--- config.mk ---
export PLATFORM = ihp-sg13g2
export DESIGN_NAME = serial_adder
export DESIGN_NICKNAME = d
export VERILOG_FILES = /design/src/rtl/serial_adder_pkg.sv /design/src/rtl/digit_adder.sv /design/src/rtl/serial_adder.sv
export SDC_FILE = /design/constraint.sdc
export NUM_CORES = 1
export LEC_CHECK = 0
export BUFFER_PORTS_ARGS = -buffer_cell sg13g2_buf_2
export CAP_MARGIN = 20
export CORE_MARGIN = 18
export CORE_UTILIZATION = 55
export CTS_CLUSTER_DIAMETER = 100
export CTS_CLUSTER_SIZE = 8
export DETAILED_ROUTE_END_ITERATION = 8
export GPL_TIMING_DRIVEN = 1
export PLACE_DENSITY = 0.82
export SETUP_SLACK_MARGIN = 0.05
export SYNTH_ARGS = -nofsm -noshare
export SYNTH_HDL_FRONTEND = slang
export SYNTH_HIERARCHICAL = 1
export SYNTH_SLANG_ARGS = --single-unit
--- constraint.sdc ---
create_clock -name clk -period 2.5 [get_ports clk]
set_input_delay 0 -clock clk [delete_from_list [all_inputs] [get_ports clk]]
set_output_delay 0 -clock clk [all_outputs]
set_load 0.05 [all_outputs]
--- src/rtl/serial_adder_pkg.sv ---
// Shared types and default sizing for the digit-serial adder.
package serial_adder_pkg;

  localparam int unsigned DefWidth = 16;
  localparam int unsigned DefDigit = 4;

  typedef enum logic [1:0] {
    StIdle,
    StRun,
    StDone
  } state_e;

endpackage

--- src/rtl/digit_adder.sv ---
// Combinational DIGIT-bit ripple adder built from full-adder cells.
module digit_adder #(
  parameter int unsigned DIGIT = 4
) (
  input  logic [DIGIT-1:0] a,
  input  logic [DIGIT-1:0] b,
  input  logic             cin,
  output logic [DIGIT-1:0] s,
  output logic             cout,
  output logic             msb_cin
);

  logic [DIGIT:0] c;

  always_comb begin
    c    = '0;
    s    = '0;
    c[0] = cin;
    for (int unsigned i = 0; i < DIGIT; i++) begin
      s[i]   = a[i] ^ b[i] ^ c[i];
      c[i+1] = (a[i] & b[i]) | (c[i] & (a[i] ^ b[i]));
    end
  end

  assign cout    = c[DIGIT];
  // Carry into the top bit feeds the signed-overflow test.
  assign msb_cin = c[DIGIT-1];

endmodule

--- src/rtl/serial_adder.sv ---
// Digit-serial add/subtract: one DIGIT-bit slice per cycle, LSB first, with
// valid/ready handshakes on both operand and result sides.
module serial_adder
  import serial_adder_pkg::*;
#(
  parameter int unsigned WIDTH = DefWidth,
  parameter int unsigned DIGIT = DefDigit
) (
  input  logic             clk,
  input  logic             rst_n,
  input  logic             in_valid,
  output logic             in_ready,
  input  logic [WIDTH-1:0] a,
  input  logic [WIDTH-1:0] b,
  input  logic             cin,
  input  logic             sub,
  output logic             out_valid,
  input  logic             out_ready,
  output logic [WIDTH-1:0] sum,
  output logic             cout,
  output logic             ovf,
  output logic             busy
);

  localparam int unsigned NDIG = (DIGIT == 0) ? 1 : WIDTH / DIGIT;
  localparam int unsigned CW   = (NDIG > 1) ? $clog2(NDIG) : 1;

  if (WIDTH == 0 || DIGIT == 0 || (WIDTH % DIGIT) != 0) begin : g_param_check
    $error("serial_adder: WIDTH must be a non-zero multiple of DIGIT");
  end

  state_e           state_q, state_d;
  logic [WIDTH-1:0] a_q, a_d;
  logic [WIDTH-1:0] b_q, b_d;
  logic [WIDTH-1:0] sum_q, sum_d;
  logic [CW-1:0]    cnt_q, cnt_d;
  logic             carry_q, carry_d;
  logic             cout_q, cout_d;
  logic             ovf_q, ovf_d;

  logic [DIGIT-1:0] da, db, ds;
  logic             dcout, dmsb;
  logic             last;

  // Operand digit select driven by the digit counter.
  always_comb begin
    da = '0;
    db = '0;
    for (int unsigned k = 0; k < NDIG; k++) begin
      if (cnt_q == CW'(k)) begin
        da = a_q[k*DIGIT +: DIGIT];
        db = b_q[k*DIGIT +: DIGIT];
      end
    end
  end

  digit_adder #(
    .DIGIT(DIGIT)
  ) u_digit_adder (
    .a      (da),
    .b      (db),
    .cin    (carry_q),
    .s      (ds),
    .cout   (dcout),
    .msb_cin(dmsb)
  );

  assign last = (cnt_q == CW'(NDIG - 1));

  always_comb begin
    state_d = state_q;
    a_d     = a_q;
    b_d     = b_q;
    sum_d   = sum_q;
    cnt_d   = cnt_q;
    carry_d = carry_q;
    cout_d  = cout_q;
    ovf_d   = ovf_q;
    unique case (state_q)
      StIdle: begin
        if (in_valid) begin
          a_d     = a;
          // Subtraction is a + ~b + 1.
          b_d     = b ^ {WIDTH{sub}};
          carry_d = sub ? 1'b1 : cin;
          cnt_d   = '0;
          state_d = StRun;
        end
      end
      StRun: begin
        for (int unsigned k = 0; k < NDIG; k++) begin
          if (cnt_q == CW'(k)) sum_d[k*DIGIT +: DIGIT] = ds;
        end
        carry_d = dcout;
        cnt_d   = cnt_q + CW'(1);
        if (last) begin
          cout_d  = dcout;
          ovf_d   = dcout ^ dmsb;
          cnt_d   = '0;
          state_d = StDone;
        end
      end
      StDone: begin
        if (out_ready) state_d = StIdle;
      end
      default: state_d = StIdle;
    endcase
  end

  always_ff @(posedge clk or negedge rst_n) begin
    if (!rst_n) begin
      state_q <= StIdle;
      a_q     <= '0;
      b_q     <= '0;
      sum_q   <= '0;
      cnt_q   <= '0;
      carry_q <= 1'b0;
      cout_q  <= 1'b0;
      ovf_q   <= 1'b0;
    end else begin
      state_q <= state_d;
      a_q     <= a_d;
      b_q     <= b_d;
      sum_q   <= sum_d;
      cnt_q   <= cnt_d;
      carry_q <= carry_d;
      cout_q  <= cout_d;
      ovf_q   <= ovf_d;
    end
  end

  assign in_ready  = (state_q == StIdle);
  assign out_valid = (state_q == StDone);
  assign busy      = (state_q != StIdle);
  assign sum       = sum_q;
  assign cout      = cout_q;
  assign ovf       = ovf_q;

endmodule

; ---- Word-level counts from Yosys, hierarchy flattened
; Cells that the tools add are included.
[op_classes]
div_mod_pow = 0
mux = 18
eq_ne = 8
n_mul = 0
shifts = 0
reduce_logical = 11
magnitude_cmp = 0
n_addsub = 1
bitwise = 22
[op_table]
columns = cell, n
row1 = $mux 4, 8
row2 = $xor 16x16->16, 1
row3 = $reduce_and 2->1, 6
row4 = $mux 2, 5
row5 = $xor 1x1->1, 9
row6 = $and 1x1->1, 8
row7 = $eq 2x2->1 const B, 3
row8 = $pmux 2 s3, 1
row9 = $eq 2x1->1 const B, 2
row10 = $logic_not 2->1, 2
row11 = $ne 2x2->1 const B, 2
row12 = $or 1x1->1, 4
row13 = $pmux 2 s2, 1
row14 = $reduce_bool 2->1, 2
row15 = $reduce_and 3->1, 1
row16 = $add 2x1->2 const B, 1
row17 = $mux 1, 2
row18 = $ne 2x1->1 const B, 1
row19 = $pmux 1 s2, 1
[word_totals]
ff_bits = 55
romBits = 0
inputBits = 38
output_inout_bits = 21
word_cells = 71
memories = 0
ramBits = 0
latch_bits = 0

; ---- Longest topological paths before layout
; Gate-level depths: netlist of run 1.
[depth]
depth_word = 15
ltp_mapped = 9
mapped_depth_nobuf = 7

; ---- By module
; The synthesis of run 1 kept the hierarchy.
[by_module_without_submodules]
columns = mod, area_each_um2, seq_area_each_um2, instances, cells_each
row1 = serial_adder, 4592.2, 2694.4, 1, 168
row2 = digit_adder, 290.3, 0.0, 1, 27

; ---- Worst setup path before layout of run 1
; No wires, ideal clock.
[synth_path]
path_type = reg-to-reg
from = register cnt_q[1]
to = register ovf_q, in the netlist ovf
setup_time_ns = 0.123
path_buffers = 1
t_required_ns = 2.377
arrival_ns = 1.492
synth_period_minus_slack_ns = 1.616
setup_slack_ns = 0.884
path_stages_with_launch = 9
cell_sequence = dfrbpq_1 buf_2 mux4_1 o21ai_1 a21oi_1 nor4_1 nor3_1 xor2_1 mux2_1
[synth_between]
elab_chain_len = 15
elab_cells_between_ends = 30
classes_between = eq/ne (3) / mux (8) / bitwise (17) / reduce/logical (2)
[synth_rtl]
columns = item, line
row1 = from (decl), serial_adder.sv:36  ; logic [CW-1:0] cnt_q, cnt_d;
row2 = from (signal assigned), serial_adder.sv:125  ; cnt_q <= cnt_d;
row3 = $logic_not 2->1, serial_adder.sv:50  ; if (cnt_q == CW'(k)) begin
row4 = $mux 4 (3 in a row), serial_adder.sv:50
row5 = $mux 4 *, serial_adder.sv:50
row6 = named net db[0], serial_adder.sv:41  ; logic [DIGIT-1:0] da, db, ds;
row7 = $xor 1x1->1, digit_adder.sv:21  ; c[i+1] = (a[i] & b[i]) | (c[i] & (a[i] ^ b[i]));
row8 = $and 1x1->1, digit_adder.sv:21
row9 = $or 1x1->1 *, digit_adder.sv:21
row10 = $and 1x1->1 *, digit_adder.sv:21
row11 = $or 1x1->1 *, digit_adder.sv:21
row12 = $and 1x1->1 *, digit_adder.sv:21
row13 = $or 1x1->1 *, digit_adder.sv:21
row14 = $and 1x1->1 *, digit_adder.sv:21
row15 = $or 1x1->1 *, digit_adder.sv:21
row16 = named net dcout, serial_adder.sv:42  ; logic dcout, dmsb;
row17 = $xor 1x1->1 *, serial_adder.sv:98  ; ovf_d = dcout ^ dmsb;
row18 = to (signal assigned), serial_adder.sv:128  ; ovf_q <= ovf_d;
row19 = to (decl), serial_adder.sv:39  ; logic ovf_q, ovf_d;
; The timed path passes the listed nets; every way through them passes the cells marked *.
; A chain may end at the register's enable or synchronous reset.

; ---- Worst setup path after layout of run 1
; Same ends and word-level chain as after synthesis.

==> flow_summary.ini, run 1 <==
[run_status]
outcome = completed

[finish]
drive_gt1_frac = 0.253
final_nets = 332
fillers = 354
antenna_cells = 0
area_delta_synth_final_pct = 20.5
fin_area_um2 = 5890

[global_routing]
grt_pass1_wl_mm = 12.4
grt_overflow = 0
grt_max_degree = 9
antenna_found_initial = 0
grt_pass1_vias = 1887
track_usage = 0.0665

[floorplan]
die_area_um2 = 17000
die_h_um = 130
start_util = 0.575
rows = 24
io_pins = 59
taps = 0
die_w_um = 130
core_area_um2 = 8490

[synth]
synth_warnings = 4
synth_nets = 233
synthTopCellsByCount = 55 x dfrbpq_1, 49 x mux2_1, 19 x xor2_1
netlist.area_leader.share = 0.552
synth.largest_area_cell = dfrbpq_1
synth_cell_types = 25
synth_seq_cells = 55
syn_inst = 195
syn_area_um2 = 4880
ys_seq_area_frac = 0.552
avgSynthCellArea_um2 = 25.0
synthFlopType = dfrbpq_1
yosysMostFrequentCell = dfrbpq_1
synthTopCellsByArea = dfrbpq_1 55%, mux2_1 18%, mux4_1 6.2%

[worst_setup_path]
end_kind = flip-flop
critPathMaxFanout = 8
worstPathArrival_ns = 1.89
critPathKind = flip-flop to flip-flop
start_kind = flip-flop
required_ns = 2.63

[routing]
wl_mm = 7.80
first_pass_iters = 4
drc = 0
vias = 1718
postRouteAntennaNets = 0
avgViaCountPerCell = 5.86
metal2Wirelength_mm = 4.21
drt_iter0_markers = 42
wl_metal3_mm = 3.42
metal4_length_um = 170
wire_per_inst_um = 26.6

[timing]
finalCritPeriodShare = 0.704
drv_slew = 0
period_needed_ns = 1.76
rsz0062_at_grt = false
worstMarginPinSlew_ns = 0.277
clock_skew_ns = 0.00726
hold_slack_ns = 0.00984
max_slew_margin = 0.890
setup-violations-final = 0
fmaxAchievable_mhz = 568
setup_tns_ns = 0
drv_fanout = 0
finalHoldViolCount = 0

[place]
dp_hpwl_mm = 5.93
numPortBuffers = 58
globalplace.congestion = 0.525
place_area_um2 = 5390

[cts]
postCtsHoldBufs = 17
clock-root-buffer = buf_4
numCtsBuffers = 9
clkLatencyLatePin_ns = 0.24
cts_tree = built
clk_path_buf_depth = 2
h-tree-depth = 3
clock_sinks = 55
clk_pin_slew_ns = 0.05
post_cts_resized = 0
cts_setup_buffers = 0

[flow_run]
maxCapViolations = 0

[worst_hold_path]
hold_class = input pin to flip-flop
worst paths after layout:
path / from / endpoint / slack, ns / cells past startpoint
setup reg to reg: cnt_q[1] / ovf / 0.74 / 7
max in group asynchronous: rst_n / a_q[11] / 1.43 / 5
setup / recovery: cnt_q[1] / ovf / 0.74 / 7
hold reg to reg: state_q[1] / state_q[0] / 0.30 / 1
hold / removal: b[5] / b_q[5] / 0.01 / 3
min in group asynchronous: rst_n / carry_q / 0.36 / 2
state kept, by name (all words and copies together) (netlist names):
name and flops:
sum 16, carry_q 1, cout 1, ovf 1, state_q 2, cnt_q 2, a_q 16, b_q 16
critical path, cell delays in order (launching register included):
cell and delay [ns]:
dfrbpq_1 0.36, mux4_1 0.35, o21ai_1 0.23, a21oi_1 0.18, nor4_1 0.19, nor3_1 0.12, xor2_1 0.12, mux2_1 0.12
layer usage:
layer | vias up | part of all wire | GRT usage
Metal1 | 941 | - | -
Metal2 | 752 | 0.54 | 0.172
Metal3 | 25 | 0.44 | 0.0996
Metal4 | 0 | 0.022 | 0.00413
Metal5 | - | 0 | 0
cells in the final DEF (no fill, tap or decap), types with 4 or more instances in the layout:
cell type,netlist,layout
buf_1,0,18
nor2_1,4,4
nand2b_1,5,5
dfrbpq_1,55,55
buf_4,0,9
mux2_1,49,49
dlygate4sd3_1,0,22
xnor2_1,6,6
a21oi_1,6,6
mux4_1,8,8
xor2_1,19,19
buf_2,6,58
o21ai_1,8,8
final cells by class:
| cell class | instances | area (um^2) | share of cell area |
|---|---|---|---|
| clock inverter | 1 | 5.44 | 0.000925 |
| timing repair buffer | 98 | 1020 | 0.173 |
| inverter | 3 | 21.8 | 0.00370 |
| sequential | 55 | 2690 | 0.458 |
| multi-input combinational | 127 | 2020 | 0.343 |
| clock buffer | 9 | 131 | 0.0222 |
through the flow:
stage / setup slack, ns / instances / utilization
after floorplan: 0.884 / 195 / -
after global placement: 0.874 / 261 / 0.635
after detailed placement: 0.795 / 261 / 0.635
after CTS: 0.761 / 288 / 0.684
after global routing: 0.601 / 293 / 0.693
final: 0.741 / 293 / 0.693
cells by family (layout without fill, tap and decap cells):
family,Yosys count,in the layout,synth area share
muxes,59,59,0.253
DFF,55,55,0.552
and+or+nand+nor,27,27,0.0554
xor gates and xnor gates,25,25,0.0743
AOI/OAI and AO/OA,16,16,0.0308
buffers and inverters,13,111,0.0349
Power of run 1 is left out: the tool's default activity adds up to more than one toggle a clock period on the data nets, which glitch-free logic cannot reach.
==> inputs of run 2 (changes only) <==
--- a/config.mk
+++ b/config.mk
@@ -5,15 +5,16 @@
 export SDC_FILE = /design/constraint.sdc
 export NUM_CORES = 1
 export LEC_CHECK = 0
+export ABC_AREA = 1
 export BUFFER_PORTS_ARGS = -buffer_cell sg13g2_buf_2
 export CAP_MARGIN = 20
 export CORE_MARGIN = 18
-export CORE_UTILIZATION = 55
+export CORE_UTILIZATION = 50
 export CTS_CLUSTER_DIAMETER = 100
 export CTS_CLUSTER_SIZE = 8
 export DETAILED_ROUTE_END_ITERATION = 8
 export GPL_TIMING_DRIVEN = 1
-export PLACE_DENSITY = 0.82
+export PLACE_DENSITY = 0.78
 export SETUP_SLACK_MARGIN = 0.05
 export SYNTH_ARGS = -nofsm -noshare
 export SYNTH_HDL_FRONTEND = slang
==> constraint.sdc (replaced) <==
create_clock -name clk -period 1.5 [get_ports clk]
set_input_delay 0 -clock clk [delete_from_list [all_inputs] [get_ports clk]]
set_output_delay 0 -clock clk [all_outputs]
set_load 0.05 [all_outputs]
==> flow_summary.ini, run 2 <==
[worst_hold_path]
hold_class = input pin to flip-flop
holdPathStages = 3

[floorplan]
taps = 0
die_w_um = 134
core_area_um2 = 9250
start_util = 0.524
die_h_um = 134
die_area_um2 = 18100
rows = 25
io_pins = 59

[worst_setup_path]
crit_buf_inv = 1
critPathMaxFanout = 7
critPathKind = flip-flop to flip-flop
end_kind = flip-flop
start_kind = flip-flop
required_ns = 1.62
worstSetupPathDepth = 16
cp_top_family = simple AND/OR/NAND/NOR gates
worstPathArrival_ns = 1.52
cp_common_cell = nand2_2
r2r_cells = 16
critPathMaxStageDelay_ns = 0.22
path_cells = buf_2, nor2b_2, a22oi_1, nand2_2, nor2_2, o21ai_1, nand2_1, nand2_2, nand2_2, nand2_2, nand2_2, nand2_2, nand3_1, nand2_1, nand2_1, nand2_1
cp_slowest_cell = dfrbpq_2

[timing]
finalHoldViolCount = 0
setup_slack_ns = 0.0997
drv_fanout = 0
drv_slew = 0
worstMarginPinSlew_ns = 0.225
period_needed_ns = 1.40
setup-violations-final = 0
max_slew_margin = 0.910
fmaxAchievable_mhz = 714
clock_skew_ns = 0.00640
finalCritPeriodShare = 0.934
rsz0062_at_grt = true

[finish]
fin_area_um2 = 6280
area_delta_synth_final_pct = 29.5
instances_no_fill = 431
final_common_cell = nand2_1
multi_input_area_um2 = 1850
final_nets = 470
drive_gt1_frac = 0.230
fillers = 438
postLayoutCoreUtil = 0.678
layout_common_cells = 68 x nand2_1, 61 x buf_2, 53 x dfrbpq_1
antenna_cells = 0
final-seq-area_um2 = 2700

[routing]
avgViaCountPerCell = 5.41
postRouteAntennaNets = 0
drt_iter0_markers = 164
first_pass_iters = 4
wl_mm = 9.46
vias = 2333
drc = 0
wire_per_inst_um = 22.0

[place]
dp.cells = 372
place_area_um2 = 5430
numPortBuffers = 58
globalplace.congestion = 0.496
pre_cts_slack_ns = -0.0280
dp_hpwl_mm = 6.86

[global_routing]
grt_pass1_vias = 2423
grt_overflow = 0
grt_pass1_wl_mm = 14.8
track_usage = 0.0737
antenna_found_initial = 0
grt_max_degree = 9

[flow_run]
maxCapViolations = 0

[pwr]
power_uw = 6540
ir_drop_mv = 9.10
leakage_uw = 0.233
power_density_nw_per_um2 = 1040

[run_status]
outcome = completed

[synth]
yosysMostFrequentCell = nand2_1
synth_nets = 333
synth_seq_cells = 55
syn_inst = 295
synthTopCellsByArea = dfrbpq_1 56%, nand2_1 11%, o21ai_1 9.2%
syn_area_um2 = 4850
avgSynthCellArea_um2 = 16.4
synthTopCellsByCount = 74 x nand2_1, 55 x dfrbpq_1, 49 x o21ai_1
synth.largest_area_cell = dfrbpq_1
synth_cell_types = 18
synth_warnings = 4
netlist.area_leader.share = 0.556
ys_seq_area_frac = 0.556
synthFlopType = dfrbpq_1

[cts]
cts_tree = built
clock_sinks = 55
numCtsBuffers = 9
clkLatencyLatePin_ns = 0.23
h-tree-depth = 3
clk_pin_slew_ns = 0.05
clock-root-buffer = buf_4
clk_path_buf_depth = 2
-- run 2: tightest hold or removal path, stage by stage --
cell,delay (ns)
buf_2,0.06
xnor2_1,0.09
o21ai_1,0.06
-- run 2: report_power, final --
part / switching (uW) / internal (uW)
combinational: 1800 / 1010
sequential: 271 / 2950
clock: 295 / 223
total: 2370 / 4180
-- run 2: logic make-up (layout without fill, tap and decap cells) --
| group | after synthesis | count (layout) | share of synthesized area |
|---|---|---|---|
| flip-flops | 55 | 55 | 0.556 |
| buffers and inverters | 43 | 179 | 0.0708 |
| XOR/XNOR | 23 | 23 | 0.0689 |
| AND/OR/NAND/NOR | 104 | 104 | 0.169 |
| AO/OA/AOI/OAI | 70 | 70 | 0.135 |
-- run 2: repair_timing --
action	in CTS	in global routing
hold buffers	33	1
resized for setup	7	10
pin swaps	4	21
setup endpoints to repair	6	14
endpoints found under the hold margin	33	1
setup buffers	7	10
gates cloned	0	0
-- run 2: area by class of cell --
class | instances | share of cell area
flip-flops and latches | 55 | 0.430
multi-input cells | 197 | 0.294
repair buffers | 137 | 0.225
inverters | 32 | 0.0292
clock buffers | 9 | 0.0208
clock inverters | 1 | 0.000867
-- run 2: metrics by stage --
step / hold WS (ns) / TNS, ns
after floorplan: 0.0970 / 0
after global placement: 0.175 / 0
after detailed placement: 0.176 / -0.0280
after CTS: 0.00345 / 0
after global routing: 0.00893 / -0.0271
final: 0.0127 / 0
-- run 2: final timing paths --
kind | from | to | slack, ns
worst max register to register | cnt_q[1] | carry_q | 0.1
min in group asynchronous | rst_n | b_q[5] | 0.37
worst min-delay path | b[9] | b_q[9] | 0.01
max in group asynchronous | rst_n | a_q[5] | 0.64
worst min register to register | ovf | ovf | 0.29
worst max-delay path | cnt_q[1] | carry_q | 0.1
-- run 2: routing by layer --
metal   GRT usage  vias up  wire, um
Metal1          -     1260         -
Metal2      0.189     1027      5010
Metal3      0.114       46      4140
Metal4    0.00105        0       308
Metal5          0        -         0
No activity file was read; power rests on OpenSTA's default activity.
==> inputs of run 3 (changes only) <==
--- a/config.mk
+++ b/config.mk
@@ -5,7 +5,7 @@
 export SDC_FILE = /design/constraint.sdc
 export NUM_CORES = 1
 export LEC_CHECK = 0
-export ABC_AREA = 1
+export ABC_CLOCK_PERIOD_IN_PS = 1500
 export BUFFER_PORTS_ARGS = -buffer_cell sg13g2_buf_2
 export CAP_MARGIN = 20
 export CORE_MARGIN = 18
==> flow_summary.ini, run 3 (synthesis results as in run 1) <==
[worst_hold_path]
hold_class = input pin to flip-flop
holdPathStages = 3
whs_endpoint = b_q[2]
hp-start = b[2]

[timing]
max_slew_margin = 0.893
drv_fanout = 0
worstMarginPinSlew_ns = 0.269
setup_slack_ns = 0.0776
drv_slew = 0
period_needed_ns = 1.42
fmaxAchievable_mhz = 703
setup-violations-final = 0
rsz0062_at_grt = true
finalHoldViolCount = 0
finalCritPeriodShare = 0.948
clock_skew_ns = 0.00929

[cts]
clock_sinks = 55
h-tree-depth = 3
cts_tree = built
clkLatencyLatePin_ns = 0.24
clk_pin_slew_ns = 0.05
clk_path_buf_depth = 2
clock-root-buffer = buf_4
numCtsBuffers = 9

[finish]
final_common_cell = buf_2
antenna_cells = 0
final_nets = 351
drive_gt1_frac = 0.261
area_delta_synth_final_pct = 25.5
layout_common_cells = 59 x buf_2, 53 x dfrbpq_1, 49 x mux2_1
fillers = 409

[floorplan]
core_area_um2 = 9300
die_w_um = 135
rows = 25
io_pins = 59
taps = 0
die_area_um2 = 18200
start_util = 0.525
die_h_um = 135

[worst_setup_path]
rr_endpoint = sum[6]
reg2reg_setup_slack_ns = 0.08
start_kind = flip-flop
rr_startpoint = cnt_q[1]
r2r_cells = 7
end_kind = flip-flop
required_ns = 1.61
worstPathArrival_ns = 1.54
critPathKind = flip-flop to flip-flop
critPathMaxFanout = 4

[routing]
vias = 1787
postRouteAntennaNets = 0
metal2Wirelength_mm = 4.26
metal4_length_um = 61
wl_mm = 7.90
avgViaCountPerCell = 5.62
drt_iter0_markers = 85
wl_metal3_mm = 3.59
first_pass_iters = 4
wire_per_inst_um = 24.9
drc = 0

[global_routing]
grt_overflow = 0
grt_pass1_wl_mm = 12.0
antenna_found_initial = 0
grt_pass1_vias = 1928
grt_max_degree = 9
track_usage = 0.0613

[place]
pre_cts_slack_ns = -0.0319
dp_hpwl_mm = 6.00
globalplace.congestion = 0.495
numPortBuffers = 58

[run_status]
outcome = completed

[flow_run]
maxCapViolations = 0
-- run 3: per-layer routing --
metal   vias to the layer above  track usage  share of wire
Metal1                      985            -              -
Metal2                      788        0.150           0.54
Metal3                       14        0.101           0.45
Metal4                        0            0         0.0077
Metal5                        -            0              0
-- run 3: worst max path at each step --
stage | startpoint | to | slack, ns | cells past startpoint
detailed placement | cnt_q[0] | ovf | -0.03 | 7
global route | cnt_q[1] | sum[7] | 0.009 | 6
finish | cnt_q[1] | sum[6] | 0.08 | 7
global placement | cnt_q[0] | ovf | 0.03 | 7
CTS | cnt_q[0] | ovf | 0.05 | 7
floorplan | cnt_q[1] | ovf | 0.02 | 8
-- run 3: cell type report --
type / count / area, um^2 / area share
multi-input cells: 127 / 2060 / 0.336
repair buffers: 117 / 1170 / 0.191
clock buffers: 15 / 174 / 0.0284
flip-flops and latches: 55 / 2700 / 0.440
inverters: 3 / 21.8 / 0.00355
clock inverters: 1 / 5.44 / 0.000888
-- run 3: timing repair --
action / 4_1_cts / 5_1_grt
endpoints found under the setup margin: 11 / 7
resized for setup: 1 / 1
hold endpoints to repair: 19 / 5
pin swaps: 0 / 11
hold buffers: 18 / 5
setup buffers: 2 / 10
-- run 3: worst max-delay path: stages, from the launching register on --
cell,delay (ns)
dfrbpq_2,0.22
mux4_1,0.24
o21ai_1,0.23
buf_1,0.13
a21oi_1,0.06
a21oi_1,0.09
xnor2_1,0.19
mux2_1,0.15
-- run 3: metrics by stage --
stage	utilization	TNS (ns)	cells	hold WS, ns	instance area [um^2]
CTS	0.642	0	303	0.000346	5970
finish	0.659	0	318	0.0132	6130
global placement	0.589	0	267	0.193	5480
detailed placement	0.589	-0.0766	267	0.194	5480
floorplan	-	0	195	0.0970	4950
global route	0.659	0	318	-0.00118	6130
Power of run 3 is left out for the same reason.
